<file path="src/rtl/next_pc_sequencer_if.sv">
// -----------------------------------------------------------------------------
// next_pc_sequencer_if
// Purpose : Bundles the redirect/halt requests coming from decode/execute and
//           the registered next-PC/control outputs going to the PC register.
// Modports:
//   master - the next-PC sequencer (consumes requests, drives oNextPC etc.)
//   slave  - the environment (PC register plus decode/execute)
// Signals :
//   iCurPC[31:0]        current PC fed back from the PC register
//   iStall              hold PC this cycle
//   iHaltReq            halt instruction decoded
//   iResume             external resume, honoured only in HALT
//   iJump               unconditional jump valid
//   iJumpTarget[31:0]   jump destination
//   iBranchTaken        conditional branch resolved taken
//   iBranchTarget[31:0] branch destination
//   oNextPC[31:0]       next PC to the PC register
//   oHalt               PC register must hold
//   oState[1:0]         00 BOOT, 01 RUN, 10 HALT
//   oHoldCount          saturating count of cycles with oHalt=1
//   oTrap               one-cycle misalignment trap pulse
// -----------------------------------------------------------------------------
interface next_pc_if #(
   parameter int HOLD_CNT_W = 16
);
   logic [31:0]           iCurPC;
   logic                  iStall;
   logic                  iHaltReq;
   logic                  iResume;
   logic                  iJump;
   logic [31:0]           iJumpTarget;
   logic                  iBranchTaken;
   logic [31:0]           iBranchTarget;
   logic [31:0]           oNextPC;
   logic                  oHalt;
   logic [1:0]            oState;
   logic [HOLD_CNT_W-1:0] oHoldCount;
   logic                  oTrap;

   modport master (
      input  iCurPC, iStall, iHaltReq, iResume, iJump, iJumpTarget,
             iBranchTaken, iBranchTarget,
      output oNextPC, oHalt, oState, oHoldCount, oTrap
   );

   modport slave (
      output iCurPC, iStall, iHaltReq, iResume, iJump, iJumpTarget,
             iBranchTaken, iBranchTarget,
      input  oNextPC, oHalt, oState, oHoldCount, oTrap
   );
endinterface

</file>
<file path="src/rtl/next_pc_sequencer.sv">
// -----------------------------------------------------------------------------
// next_pc_sequencer
// Purpose : Producer side of the program-counter interface. Selects the next
//           PC (sequential, jump, branch, hold or halted), runs the
//           BOOT/RUN/HALT state machine and keeps a saturating count of
//           cycles spent holding. All outputs are registered.
// Ports   :
//   iClk    rising-edge clock
//   iReset  synchronous active-high reset
//   io_pc   next_pc_if.master bundle (requests in, next PC / control out)
// Optional feature:
//   NEXTPC_ALIGN_CHECK_EN - when defined, a jump or taken branch in RUN whose
//   target is not word aligned redirects to TRAP_VECTOR and pulses oTrap.
//   When undefined, targets pass through and oTrap is constant 0.
// -----------------------------------------------------------------------------
module next_pc_sequencer #(
   parameter logic [31:0] RESET_VECTOR = 32'h0000_0000,
`ifdef NEXTPC_ALIGN_CHECK_EN
   parameter logic [31:0] TRAP_VECTOR  = 32'h0000_0100,
`endif
   parameter int          INSTR_BYTES  = 4,
   parameter int          HOLD_CNT_W   = 16
) (
   input  logic      iClk,
   input  logic      iReset,
   next_pc_if.master io_pc
);

   typedef enum logic [1:0] {
      ST_BOOT = 2'b00,
      ST_RUN  = 2'b01,
      ST_HALT = 2'b10
   } state_t;

   state_t                r_state;
   state_t                w_state_nxt;
   logic [31:0]           r_next_pc;
   logic [31:0]           w_next_pc_nxt;
   logic                  r_halt;
   logic                  w_halt_nxt;
   logic                  r_trap;
   logic                  w_trap_nxt;
   logic [HOLD_CNT_W-1:0] r_hold_cnt;
   logic [31:0]           w_seq_pc;
   logic [31:0]           w_target;

   // 32-bit add wraps naturally (FFFF_FFFC + 4 -> 0)
   assign w_seq_pc = io_pc.iCurPC + 32'(INSTR_BYTES);

   // jump has priority over a simultaneous taken branch
   assign w_target = io_pc.iJump ? io_pc.iJumpTarget : io_pc.iBranchTarget;

   always_comb begin
      w_state_nxt   = r_state;
      w_next_pc_nxt = r_next_pc;
      w_halt_nxt    = 1'b0;
      w_trap_nxt    = 1'b0;
      unique case (r_state)
         ST_BOOT: begin
            // every request is ignored for this single cycle
            w_state_nxt   = ST_RUN;
            w_next_pc_nxt = RESET_VECTOR;
         end
         ST_RUN: begin
            if (io_pc.iStall) begin
               // redirects/halt in a stall cycle are dropped, not queued
               w_halt_nxt = 1'b1;
            end else if (io_pc.iHaltReq) begin
               w_state_nxt   = ST_HALT;
               w_halt_nxt    = 1'b1;
               w_next_pc_nxt = io_pc.iCurPC;
            end else if (io_pc.iJump || io_pc.iBranchTaken) begin
`ifdef NEXTPC_ALIGN_CHECK_EN
               if (w_target[1:0] != 2'b00) begin
                  w_next_pc_nxt = TRAP_VECTOR;
                  w_trap_nxt    = 1'b1;
               end else begin
                  w_next_pc_nxt = w_target;
               end
`else
               w_next_pc_nxt = w_target;
`endif
            end else begin
               w_next_pc_nxt = w_seq_pc;
            end
         end
         ST_HALT: begin
            if (io_pc.iResume) begin
               w_state_nxt   = ST_RUN;
               w_next_pc_nxt = w_seq_pc;
            end else begin
               w_halt_nxt = 1'b1;
            end
         end
         default: begin
            // unused encoding: restart cleanly through BOOT
            w_state_nxt   = ST_BOOT;
            w_next_pc_nxt = RESET_VECTOR;
         end
      endcase
   end

   // ---- output register stage ----
   always_ff @(posedge iClk) begin
      if (iReset) begin
         r_state    <= ST_BOOT;
         r_next_pc  <= RESET_VECTOR;
         r_halt     <= 1'b0;
         r_trap     <= 1'b0;
         r_hold_cnt <= '0;
      end else begin
         r_state   <= w_state_nxt;
         r_next_pc <= w_next_pc_nxt;
         r_halt    <= w_halt_nxt;
         r_trap    <= w_trap_nxt;
         // count edges that load oHalt=1, sticking at all-ones
         if (w_halt_nxt && (r_hold_cnt != '1)) begin
            r_hold_cnt <= r_hold_cnt + 1'b1;
         end
      end
   end

   assign io_pc.oNextPC    = r_next_pc;
   assign io_pc.oHalt      = r_halt;
   assign io_pc.oState     = r_state;
   assign io_pc.oHoldCount = r_hold_cnt;
   assign io_pc.oTrap      = r_trap;

endmodule

</file>
<file path="src/flat_wrapper.sv">
// flat-port wrapper written by rule: the top's interface ports become plain ports
module next_pc_sequencer_flat 
#(
   parameter logic [31:0] RESET_VECTOR = 32'h0000_0000,

   parameter int          INSTR_BYTES  = 4,
   parameter int          HOLD_CNT_W   = 16
)
  (iClk, iReset, io_pc_iCurPC, io_pc_iStall, io_pc_iHaltReq, io_pc_iResume, io_pc_iJump, io_pc_iJumpTarget, io_pc_iBranchTaken, io_pc_iBranchTarget, io_pc_oNextPC, io_pc_oHalt, io_pc_oState, io_pc_oHoldCount, io_pc_oTrap);
  next_pc_if #(.HOLD_CNT_W(HOLD_CNT_W)) io_pc_i ();
  input  logic iClk;
  input  logic iReset;
  input wire logic [$bits(io_pc_i.iCurPC)-1:0] io_pc_iCurPC;
  input wire logic [$bits(io_pc_i.iStall)-1:0] io_pc_iStall;
  input wire logic [$bits(io_pc_i.iHaltReq)-1:0] io_pc_iHaltReq;
  input wire logic [$bits(io_pc_i.iResume)-1:0] io_pc_iResume;
  input wire logic [$bits(io_pc_i.iJump)-1:0] io_pc_iJump;
  input wire logic [$bits(io_pc_i.iJumpTarget)-1:0] io_pc_iJumpTarget;
  input wire logic [$bits(io_pc_i.iBranchTaken)-1:0] io_pc_iBranchTaken;
  input wire logic [$bits(io_pc_i.iBranchTarget)-1:0] io_pc_iBranchTarget;
  output wire logic [$bits(io_pc_i.oNextPC)-1:0] io_pc_oNextPC;
  output wire logic [$bits(io_pc_i.oHalt)-1:0] io_pc_oHalt;
  output wire logic [$bits(io_pc_i.oState)-1:0] io_pc_oState;
  output wire logic [$bits(io_pc_i.oHoldCount)-1:0] io_pc_oHoldCount;
  output wire logic [$bits(io_pc_i.oTrap)-1:0] io_pc_oTrap;
  assign io_pc_i.iCurPC = io_pc_iCurPC;
  assign io_pc_i.iStall = io_pc_iStall;
  assign io_pc_i.iHaltReq = io_pc_iHaltReq;
  assign io_pc_i.iResume = io_pc_iResume;
  assign io_pc_i.iJump = io_pc_iJump;
  assign io_pc_i.iJumpTarget = io_pc_iJumpTarget;
  assign io_pc_i.iBranchTaken = io_pc_iBranchTaken;
  assign io_pc_i.iBranchTarget = io_pc_iBranchTarget;
  assign io_pc_oNextPC = io_pc_i.oNextPC;
  assign io_pc_oHalt = io_pc_i.oHalt;
  assign io_pc_oState = io_pc_i.oState;
  assign io_pc_oHoldCount = io_pc_i.oHoldCount;
  assign io_pc_oTrap = io_pc_i.oTrap;
  next_pc_sequencer #(.RESET_VECTOR(RESET_VECTOR), .INSTR_BYTES(INSTR_BYTES), .HOLD_CNT_W(HOLD_CNT_W)) u_core (.iClk(iClk), .iReset(iReset), .io_pc(io_pc_i));
endmodule
</file>
<file path="config.mk">
export PLATFORM = asap7
export DESIGN_NAME = next_pc_sequencer_flat
export DESIGN_NICKNAME = d
export VERILOG_FILES = /design/src/rtl/next_pc_sequencer_if.sv /design/src/rtl/next_pc_sequencer.sv /design/src/flat_wrapper.sv
export SDC_FILE = /design/constraint.sdc
export NUM_CORES = 1
export LEC_CHECK = 0
export CAP_MARGIN = 20
export CELL_PAD_IN_SITES_DETAIL_PLACEMENT = 1
export CELL_PAD_IN_SITES_GLOBAL_PLACEMENT = 2
export CORE_ASPECT_RATIO = 0.9
export CORE_MARGIN = 0.75
export CORE_UTILIZATION = 25
export CORNER = BC
export CTS_CLUSTER_DIAMETER = 10
export DETAILED_ROUTE_END_ITERATION = 16
export DONT_BUFFER_PORTS = 1
export GPL_TIMING_DRIVEN = 0
export PLACE_DENSITY_LB_ADDON = 0.1
export SLEW_MARGIN = 40
export SYNTH_ARGS = -nofsm -noshare
export SYNTH_HDL_FRONTEND = slang
export SYNTH_SLANG_ARGS = --single-unit
</file>
<file path="constraint.sdc">
# times in ps, capacitances in fF
create_clock -name iClk -period 230 [get_ports iClk]
set_input_delay 11.5 -clock iClk [delete_from_list [all_inputs] [get_ports iClk]]
set_output_delay 11.5 -clock iClk [all_outputs]
set_load 3 [all_outputs]
</file>
==> flow_metrics.env, run 1 <==
export IMPL_status="finished, final reports clean"
export IMPL_die_w_um=18.1
export IMPL_yosysWarnings=1
export IMPL_synth_cell_type_count=43
export IMPL_row_count=55
export IMPL_diodes=0
export IMPL_gp_congestion=0.556
export IMPL_syn_mean_instance_area_sq_um=0.119
export IMPL_timing_final_hold_violations=0
export IMPL_synth_cells=522
export IMPL_die_h_um=16.4
export IMPL_gr_total_overflow=0
export IMPL_synth_top_area_cell="DFFHQNx1"
export IMPL_yosys_most_used_dff="DFFHQNx1"
export IMPL_io_buffers=0
export IMPL_ios=155
export IMPL_cts_buffers=5
export IMPL_end_kind="register"
export IMPL_layout_nets=728
export IMPL_tns_ps=0
export IMPL_period_minus_slack_ps=224
export IMPL_finalCritPeriodShare_pct=97.4
export IMPL_cp_endpoint="u_core.io_pc.oHoldCount[10]"
export IMPL_ys_seq_area_share_pct=24.0
export IMPL_grt_pass1_vias=5720
export IMPL_finalPower_mw=0.966
export IMPL_hp_class="input port to register"
export IMPL_vias_per_cell=7.85
export IMPL_worst_setup_path_type="register to register"
export IMPL_cts_reportedPaths_clkPinSlew_ps=24
export IMPL_synthArstFlopShare_pct=0
export IMPL_start_kind="register"
export IMPL_grt_first_pass_wirelength_mm=3.39
export IMPL_grt_use_total_pct=9.67
export IMPL_final_util_pct=29.7
export IMPL_yosys_area_share_simple_pct=23.9
export IMPL_use_m3_pct=20.3
export IMPL_synth_compound_area_share_pct=37.1
export IMPL_final_antenna_net_count=0
export IMPL_synth_xor_area_share_pct=3.67
export IMPL_reg2reg_depth=8
export IMPL_slew_headroom_pct=80.0
export IMPL_drv_slew=0
export IMPL_grt_max_degree=17
export IMPL_fin_ws_ps=6.02
export IMPL_r2r_slack_ps=6
export IMPL_cts_root_buf="BUFx4"
export IMPL_dr_wl_m3_mm=1.16
export IMPL_synthTopCellsByArea="DFFHQNx1, OA211x2, AO21x1"
export IMPL_m2_length_um=948
export IMPL_clkSinkCount=51
export IMPL_postPlaceCellArea_sq_um=65.2
export IMPL_required_ps=269
export IMPL_start_util_pct=25.2
export IMPL_htreeDepth=2
export IMPL_synthTopCellsByCount="INVx1, DFFHQNx1, AO21x1"
export IMPL_vias=5774
export IMPL_grtUsagem4_pct=2.87
export IMPL_drive_above_1_share_pct=43.0
export IMPL_cp_startpoint="u_core.io_pc.oHoldCount[0]"
export IMPL_dpl_hpwl_mm=1.76
export IMPL_skew_ps=2.75
export IMPL_placed_cells=632
export IMPL_synth_area_sq_um=62.0
export IMPL_regArea_sq_um=14.9
export IMPL_reg2reg_from="u_core.io_pc.oHoldCount[0]"
export IMPL_wl_per_cell_um=3.27
export IMPL_use_m2_pct=20.3
export IMPL_power_density_mw_per_mm2=13200
export IMPL_crit_arrival_ps=263
export IMPL_setup_viol=0
export IMPL_area_growth_pct=17.9
export IMPL_remaining_drc_errors=0
export IMPL_wl_mm=2.41
export IMPL_synth_comb_area_leader="compound AO/OA/AOI/OAI gates"
export IMPL_dp_slack_ps=1.52
export IMPL_fill_cells=1415
export IMPL_wl_m4_um=151
export IMPL_design_die_area_sq_um=297
export IMPL_insertion_delay_ps=46
export IMPL_dr_pass1_iters=4
export IMPL_multiInputGateArea_sq_um=40.1
export IMPL_cap_violations=0
export IMPL_synth_seq_cells=51
export IMPL_synth_top_area_share_pct=24.0
export IMPL_yosysMostFrequentCell="INVx1"
export IMPL_final_area_sq_um=73.1
export IMPL_synth_fp_nets=625
export IMPL_max_freq_ghz=4.46
export IMPL_coreArea_sq_um=246
export IMPL_r2r_end="u_core.io_pc.oHoldCount[10]"
export IMPL_grt_setup_unrepaired="no"
export IMPL_final_cells=736
export IMPL_cts_tree="done"
export IMPL_tightest_slew_ps=63.8
export IMPL_clk_path_buf_depth=2
export IMPL_crit_fanout=10
export IMPL_hold_ws_ps=2.18
export IMPL_grt_busiest_layer="M3"
export IMPL_peakVddDrop_v=0.00362
export IMPL_p_leak_nw=43.9
export IMPL_drtIter0Drc=110
export IMPL_yosys_area_share_adder_pct=0
## routing by layer
metal / vias to the layer above / share of wire, %
M6: 0 / 0
M7: - / 0
M1: 2128 / -
M4: 119 / 6.3
M2: 3191 / 39
M5: 0 / 6.3
M3: 336 / 48
## critical path: stages, from the launching register on
cell      delay, ps
DFFHQNx2         51
OR4x1            30
BUFx6f           17
OR3x1            23
OA33x2           27
BUFx6f           16
BUFx12f          17
NAND2x1          10
AND3x2           20
## power breakdown
| group | total [mW] | internal (mW) | leakage (nW) | switching, mW |
|---|---|---|---|---|
| logic | 0.371 | 0.178 | 34.9 | 0.193 |
| registers | 0.390 | 0.374 | 8.39 | 0.0165 |
| clock network | 0.204 | 0.0702 | 0.614 | 0.134 |
| total | 0.966 | 0.622 | 43.9 | 0.344 |
## placed cells by master (no fill, tap or decap), types with 3 or more instances in the layout
cell type,count
OA21x2,9
OAI21x1,4
OR4x1,13
AND4x1,18
AOI211x1,5
XNOR2x2,3
AND5x1,11
AOI21x1,29
OA31x2,11
AO21x1,42
AO221x1,15
INVx1,72
INVx3,3
AND3x1,25
OA211x2,38
DFFHQNx1,49
AND3x2,3
BUFx3,9
BUFx6f,3
XOR2x2,9
OR2x2,6
NAND2x1,8
NOR2x1,9
AND2x2,26
AO32x1,5
AO22x1,21
BUFx4,5
OR3x1,22
BUFx2,127
## repair_timing
action | 4_1_cts | 5_1_grt
hold buffers | 94 | 0
resized for setup | 0 | 4
setup buffers | 0 | 2
setup endpoints to repair | 0 | 13
endpoints found under the hold margin | 36 | 0
## state kept, by name, indices dropped and copies added, names as in the netlist
register and count:
u_core.io_pc.oState 2, u_core.io_pc.oHoldCount 16, u_core.io_pc.oNextPC 32, u_core.io_pc.oHalt 1
## worst min-delay path by stage
stage,depth (start not counted),slack (ps),startpoint,endpoint
2_1_floorplan,2,23,io_pc_iCurPC[20],u_core.io_pc.oNextPC[20]
3_3_place_gp,2,26,io_pc_iCurPC[20],u_core.io_pc.oNextPC[20]
3_5_place_dp,2,26,io_pc_iCurPC[20],u_core.io_pc.oNextPC[20]
4_1_cts,3,0.03,io_pc_iJumpTarget[16],u_core.io_pc.oNextPC[16]
5_1_grt,3,0.3,io_pc_iCurPC[15],u_core.io_pc.oNextPC[15]
6_report,3,2,io_pc_iCurPC[15],u_core.io_pc.oNextPC[15]
## logic make-up (layout without fill, tap and decap cells)
| logic type | after synthesis | in the layout |
|---|---|---|
| compound gates | 187 | 187 |
| simple gates | 151 | 151 |
| buf+inv | 118 | 222 |
| flops | 51 | 51 |
| xor+xnor | 14 | 14 |
| other cells | 1 | 1 |
## cell type report
cell class	instances	share of cell area, %
multi-input cells	352	54.8
flip-flops and latches	51	20.4
repair buffers	96	9.62
plain buffers	44	5.09
inverters	74	4.51
well taps	110	4.39
clock buffers	6	0.858
clock inverters	2	0.259
tie cells	1	0.0598
(Power assumes the default switching activity.)
==> inputs of run 2 (changes only) <==
--- a/config.mk
+++ b/config.mk
@@ -10,7 +10,7 @@
 export CELL_PAD_IN_SITES_GLOBAL_PLACEMENT = 2
 export CORE_ASPECT_RATIO = 0.9
 export CORE_MARGIN = 0.75
-export CORE_UTILIZATION = 25
+export CORE_UTILIZATION = 39
 export CORNER = BC
 export CTS_CLUSTER_DIAMETER = 10
 export DETAILED_ROUTE_END_ITERATION = 16
==> constraint.sdc (replaced) <==
# times in ps, capacitances in fF
create_clock -name iClk -period 230 [get_ports iClk]
set_input_delay 46 -clock iClk [delete_from_list [all_inputs] [get_ports iClk]]
set_output_delay 46 -clock iClk [all_outputs]
set_load 3 [all_outputs]
==> run 2 against run 1 <==
  * Die area decreased by 33%
  * Core utilization up 13 points
  * Fmax shrank 2.0%
  * Clock-buffer cell count grew 2
  * Global-route usage rose by 2.3 points
  * Critical path type unchanged
==> flow_metrics.env, run 2 (synthesis gave the netlist of run 1 again) <==
export IMPL_r2r_end="u_core.io_pc.oHoldCount[0]"
export IMPL_max_freq_ghz=4.38
export IMPL_gr_total_overflow=0
export IMPL_dpl_hpwl_mm=1.54
export IMPL_dp_slack_ps=2.60
export IMPL_die_h_um=13.5
export IMPL_start_util_pct=39.4
export IMPL_worst_setup_path_type="register to register"
export IMPL_clkSinkCount=51
export IMPL_coreArea_sq_um=157
export IMPL_path_cells="OR4x1, BUFx6f, OR3x1, OA33x2, BUFx3, XNOR2x2, AND2x2"
export IMPL_crit_arrival_ps=269
export IMPL_final_antenna_net_count=0
export IMPL_fin_ws_ps=1.53
export IMPL_timing_final_hold_violations=0
export IMPL_final_area_sq_um=66.5
export IMPL_design_die_area_sq_um=199
export IMPL_use_m3_pct=20.8
export IMPL_drtIter0Drc=150
export IMPL_largest_reg_flops=32
export IMPL_r2r_slack_ps=2
export IMPL_grt_setup_unrepaired="yes"
export IMPL_fill_cells=1045
export IMPL_crit_fanout=8
export IMPL_cts_buffers=5
export IMPL_cp_startpoint="u_core.io_pc.oHoldCount[0]"
export IMPL_slowest_stage="DFFHQNx2"
export IMPL_final_common_cell="INVx1"
export IMPL_required_ps=271
export IMPL_finalCritPeriodShare_pct=99.3
export IMPL_vias=5410
export IMPL_wl_per_cell_um=3.21
export IMPL_skew_ps=5.17
export IMPL_layout_common_cells="INVx1, DFFHQNx1, AO21x1"
export IMPL_reg2reg_from="u_core.io_pc.oHoldCount[0]"
export IMPL_htreeDepth=2
export IMPL_grt_use_total_pct=12.0
export IMPL_critPathMaxStageDelay_ps=52
export IMPL_cts_reportedPaths_clkPinSlew_ps=24
export IMPL_die_w_um=14.8
export IMPL_area_growth_pct=7.22
export IMPL_cap_violations=0
export IMPL_finalPower_mw=0.981
export IMPL_end_kind="register"
export IMPL_gp_congestion=0.603
export IMPL_insertion_delay_ps=48
export IMPL_postPlaceCellArea_sq_um=64.5
export IMPL_power_switching_mw=0.312
export IMPL_period_minus_slack_ps=228
export IMPL_layout_nets=639
export IMPL_grt_max_degree=16
export IMPL_grt_busiest_layer="M2"
export IMPL_grtUsagem4_pct=4.73
export IMPL_p_comb_share_pct=33.0
export IMPL_tightest_slew_ps=57.6
export IMPL_cts_tree="done"
export IMPL_cts_hold_buf=0
export IMPL_p_sw_share_pct=31.8
export IMPL_setup_viol=0
export IMPL_cts_root_buf="BUFx4"
export IMPL_drive_above_1_share_pct=33.5
export IMPL_use_m2_pct=29.2
export IMPL_hold_ws_ps=9.46
export IMPL_ios=155
export IMPL_internal_power_mw=0.669
export IMPL_hp_class="input port to register"
export IMPL_grt_pass1_vias=5090
export IMPL_p_leak_nw=40.5
export IMPL_peakVddDrop_v=0.00363
export IMPL_grt_first_pass_wirelength_mm=2.85
export IMPL_row_count=44
export IMPL_start_kind="register"
export IMPL_final_util_pct=42.3
export IMPL_slew_headroom_pct=82.0
export IMPL_diodes=0
export IMPL_io_buffers=0
export IMPL_remaining_drc_errors=0
export IMPL_pwr_share_seq_pct=39.8
export IMPL_cp_endpoint="u_core.io_pc.oHoldCount[0]"
export IMPL_reg2reg_depth=7
export IMPL_power_share_clock_pct=27.2
export IMPL_drv_slew=0
export IMPL_status="finished, final reports clean"
export IMPL_dr_pass1_iters=4
export IMPL_clk_path_buf_depth=2
export IMPL_vias_per_cell=8.66
export IMPL_power_density_mw_per_mm2=14800
export IMPL_wl_mm=2.01
-- run 2: what timing repair did --
action | CTS | global route
resized for setup | 0 | 3
setup buffers | 0 | 7
endpoints found under the setup margin | 0 | 5
-- run 2: how the worst min path moves through the flow --
stage                                           start                          end  slack (ps)  depth (start not counted)
final                                io_pc_iCurPC[20]     u_core.io_pc.oNextPC[20]           9                          2
after global routing                 io_pc_iCurPC[20]     u_core.io_pc.oNextPC[20]           9                          2
after CTS                            io_pc_iCurPC[20]     u_core.io_pc.oNextPC[20]           9                          2
after detailed placement  u_core.io_pc.oHoldCount[15]  u_core.io_pc.oHoldCount[15]          43                          1
after global placement    u_core.io_pc.oHoldCount[15]  u_core.io_pc.oHoldCount[15]          42                          1
after floorplan              u_core.io_pc.oNextPC[20]     u_core.io_pc.oNextPC[20]          41                          1
-- run 2: power groups by stage --
stage               clock network, mW  registers (mW)  logic (mW)
floorplan                           0           0.401       0.275
global placement                    0           0.404       0.312
detailed placement                  0           0.404       0.314
CTS                             0.268           0.390       0.315
global route                    0.276           0.392       0.337
finish                          0.266           0.391       0.324
-- run 2: critical path, delay by kind of cell (launching register included) --
family | cells | cell delay (ps)
buffers and inverters | 2 | 37
AO/OA/AOI/OAI | 1 | 40
AND/OR/NAND/NOR | 3 | 70
flip-flops | 1 | 52
XOR/XNOR | 1 | 20
-- run 2: per-layer routing --
layer,wire (um),vias to the layer above
M1,-,1950
M2,839,2973
M3,827,388
M4,215,97
M5,122,2
M6,2,0
M7,0,-
-- run 2: layout make-up --
cell class,instances,area [sq um],area share [%]
inverters,74,3.30,4.96
repair buffers,8,0.714,1.08
plain buffers,43,3.56,5.35
flip-flops and latches,51,14.9,22.4
well taps,88,2.57,3.86
clock buffers,8,1.25,1.89
multi-input cells,352,40.1,60.4
tie cells,1,0.0437,0.0658
-- run 2: stage by stage --
step | TNS, ps | instances
4_1_cts | 0 | 618
2_1_floorplan | 0 | 522
6_report | 0 | 625
3_5_place_dp | 0 | 610
5_1_grt | -8.14 | 625
3_3_place_gp | 0 | 610
==> inputs of run 3 (changes only) <==
--- a/config.mk
+++ b/config.mk
@@ -12,6 +12,7 @@
 export CORE_MARGIN = 0.75
 export CORE_UTILIZATION = 39
 export CORNER = BC
+export CTS_BUF_LIST = BUFx4_ASAP7_75t_R BUFx8_ASAP7_75t_R
 export CTS_CLUSTER_DIAMETER = 10
 export DETAILED_ROUTE_END_ITERATION = 16
 export DONT_BUFFER_PORTS = 1
==> run 3 against run 2 <==
  * Clock-buffer cell count down 2
  * Critical path type unchanged
  * Critical path depth unchanged
  * Worst hold slack worse by 0.27 ps
  * Die area unchanged
  * Wire length about the same
  * Critical endpoint unchanged
  * Combinational power about the same
  * Global-route usage about the same
  * Clock power down 29%
  * Non-clock buffer count unchanged
  * Cell count unchanged
==> flow_metrics.env, run 3 (synthesis gave the netlist of run 1 again) <==
export IMPL_io_buffers=0
export IMPL_cts_tree="done"
export IMPL_cts_reportedPaths_clkPinSlew_ps=24
export IMPL_period_minus_slack_ps=228
export IMPL_path_cells="OR4x1, BUFx6f, OR3x1, OA33x2, BUFx3, XNOR2x2, AND2x2"
export IMPL_coreArea_sq_um=157
export IMPL_pwr_share_seq_pct=43.3
export IMPL_postPlaceCellArea_sq_um=64.5
export IMPL_fill_cells=1047
export IMPL_critPathMaxStageDelay_ps=52
export IMPL_diodes=0
export IMPL_drv_slew=0
export IMPL_cts_buffers=5
export IMPL_vias_per_cell=8.60
export IMPL_power_switching_mw=0.311
export IMPL_dr_wl_m3_um=824
export IMPL_clk_path_buf_depth=2
export IMPL_layout_nets=639
export IMPL_status="finished, final reports clean"
export IMPL_hp_class="input port to register"
export IMPL_p_leak_nw=39.9
export IMPL_dr_pass1_iters=4
export IMPL_power_share_clock_pct=20.9
export IMPL_final_cells=625
export IMPL_placed_cells=610
export IMPL_start_util_pct=39.4
export IMPL_ios=155
export IMPL_remaining_drc_errors=0
export IMPL_vias=5372
export IMPL_setup_viol=0
export IMPL_final_antenna_net_count=0
export IMPL_grt_pass1_vias=5097
export IMPL_layout_common_cells="INVx1, DFFHQNx1, AO21x1"
export IMPL_max_freq_ghz=4.38
export IMPL_design_die_area_sq_um=199
export IMPL_clkSinkCount=51
export IMPL_skew_ps=4.14
export IMPL_grt_max_degree=16
export IMPL_p_comb_share_pct=35.8
export IMPL_power_density_mw_per_mm2=13700
export IMPL_final_util_pct=42.0
export IMPL_gr_total_overflow=0
export IMPL_die_w_um=14.8
export IMPL_crit_arrival_ps=269
export IMPL_tightest_slew_ps=56.6
export IMPL_internal_power_mw=0.591
export IMPL_htreeDepth=2
export IMPL_wl_per_cell_um=3.21
export IMPL_wl_m4_um=208
export IMPL_final_area_sq_um=66.0
export IMPL_wl_mm=2.01
export IMPL_drive_above_1_share_pct=33.5
export IMPL_crit_fanout=8
export IMPL_grt_setup_unrepaired="yes"
export IMPL_cts_root_buf="BUFx4"
export IMPL_required_ps=271
export IMPL_start_kind="register"
export IMPL_drtIter0Drc=155
export IMPL_dpl_hpwl_mm=1.54
export IMPL_grt_use_total_pct=12.0
export IMPL_worst_setup_path_type="register to register"
export IMPL_p_sw_share_pct=34.5
export IMPL_finalCritPeriodShare_pct=99.2
export IMPL_grt_first_pass_wirelength_mm=2.85
export IMPL_largest_reg_flops=32
export IMPL_timing_final_hold_violations=0
export IMPL_peakVddDrop_v=0.00388
export IMPL_cap_violations=0
export IMPL_slew_headroom_pct=82.3
export IMPL_insertion_delay_ps=47
export IMPL_gp_congestion=0.603
export IMPL_m2_length_um=844
export IMPL_row_count=44
export IMPL_final_common_cell="INVx1"
export IMPL_area_growth_pct=6.42
export IMPL_slowest_stage="DFFHQNx2"
export IMPL_end_kind="register"
export IMPL_die_h_um=13.5
-- run 3: cell count changes in the layout (fill, tap and decap cells not counted) --
cell and delta:
INVx4 +1, BUFx2 -1, BUFx24 -1, BUFx12 -1, BUFx4 +1, INVx2 +1
-- run 3: cell type report --
class / count / area [sq um] / share of cell area, %
Tie cell: 1 / 0.0437 / 0.0663
Timing Repair Buffer: 8 / 0.714 / 1.08
Sequential cell: 51 / 14.9 / 22.6
Clock buffer: 6 / 0.612 / 0.928
Tap cell: 88 / 2.57 / 3.89
Inverter: 74 / 3.30 / 5.00
Clock inverter: 2 / 0.146 / 0.221
Multi-Input combinational cell: 352 / 40.1 / 60.8
Buffer: 43 / 3.56 / 5.39
-- run 3: critical path: cells and delay by family, from the launching register on --
kind,cells,cell delay [ps]
and+or+nand+nor,3,70
xor gates and xnor gates,1,20
AOI/OAI and AO/OA,1,39
DFF,1,52
buffers and inverters,2,37
-- run 3: final timing paths --
check,startpoint,endpoint,slack [ps],cells past startpoint
worst max-delay path,u_core.io_pc.oHoldCount[0],u_core.io_pc.oHoldCount[0],2,7
worst min-delay path,io_pc_iCurPC[20],u_core.io_pc.oNextPC[20],9,2
worst max register to register,u_core.io_pc.oHoldCount[0],u_core.io_pc.oHoldCount[0],2,7
worst min register to register,u_core.io_pc.oHoldCount[15],u_core.io_pc.oHoldCount[15],43,1
-- run 3: power by group through the flow --
stage               sequential [mW]  combinational, mW  clock [mW]
detailed placement            0.404              0.314           0
floorplan                     0.401              0.275           0
finish                        0.391              0.323       0.188
global route                  0.392              0.337       0.200
CTS                           0.390              0.315       0.191
global placement              0.404              0.312           0
-- run 3: per-stage QoR --
step | worst slack [ps] | setup TNS [ps] | power, mW | hold WS (ps)
6_report | 1.77 | 0 | 0.902 | 9.19
5_1_grt | -3.19 | -10.5 | 0.929 | 8.05
4_1_cts | 4.20 | 0 | 0.896 | 8.36
3_5_place_dp | 2.60 | 0 | 0.718 | 42.7
3_3_place_gp | 2.62 | 0 | 0.716 | 42.4
2_1_floorplan | 18.3 | 0 | 0.677 | 40.7
-- run 3: routing by layer --
metal  part of all wire, %  GRT usage (%)
M2                      42           29.3
M3                      41           20.8
M4                      10           4.73
M5                     6.2           4.49
M6                    0.15              0
M7                       0              0
-- run 3: what timing repair did --
action                     in CTS  in global routing
hold buffers                    0                  0
setup buffers                   0                  7
resized for setup               0                  3
setup endpoints to repair       0                  5
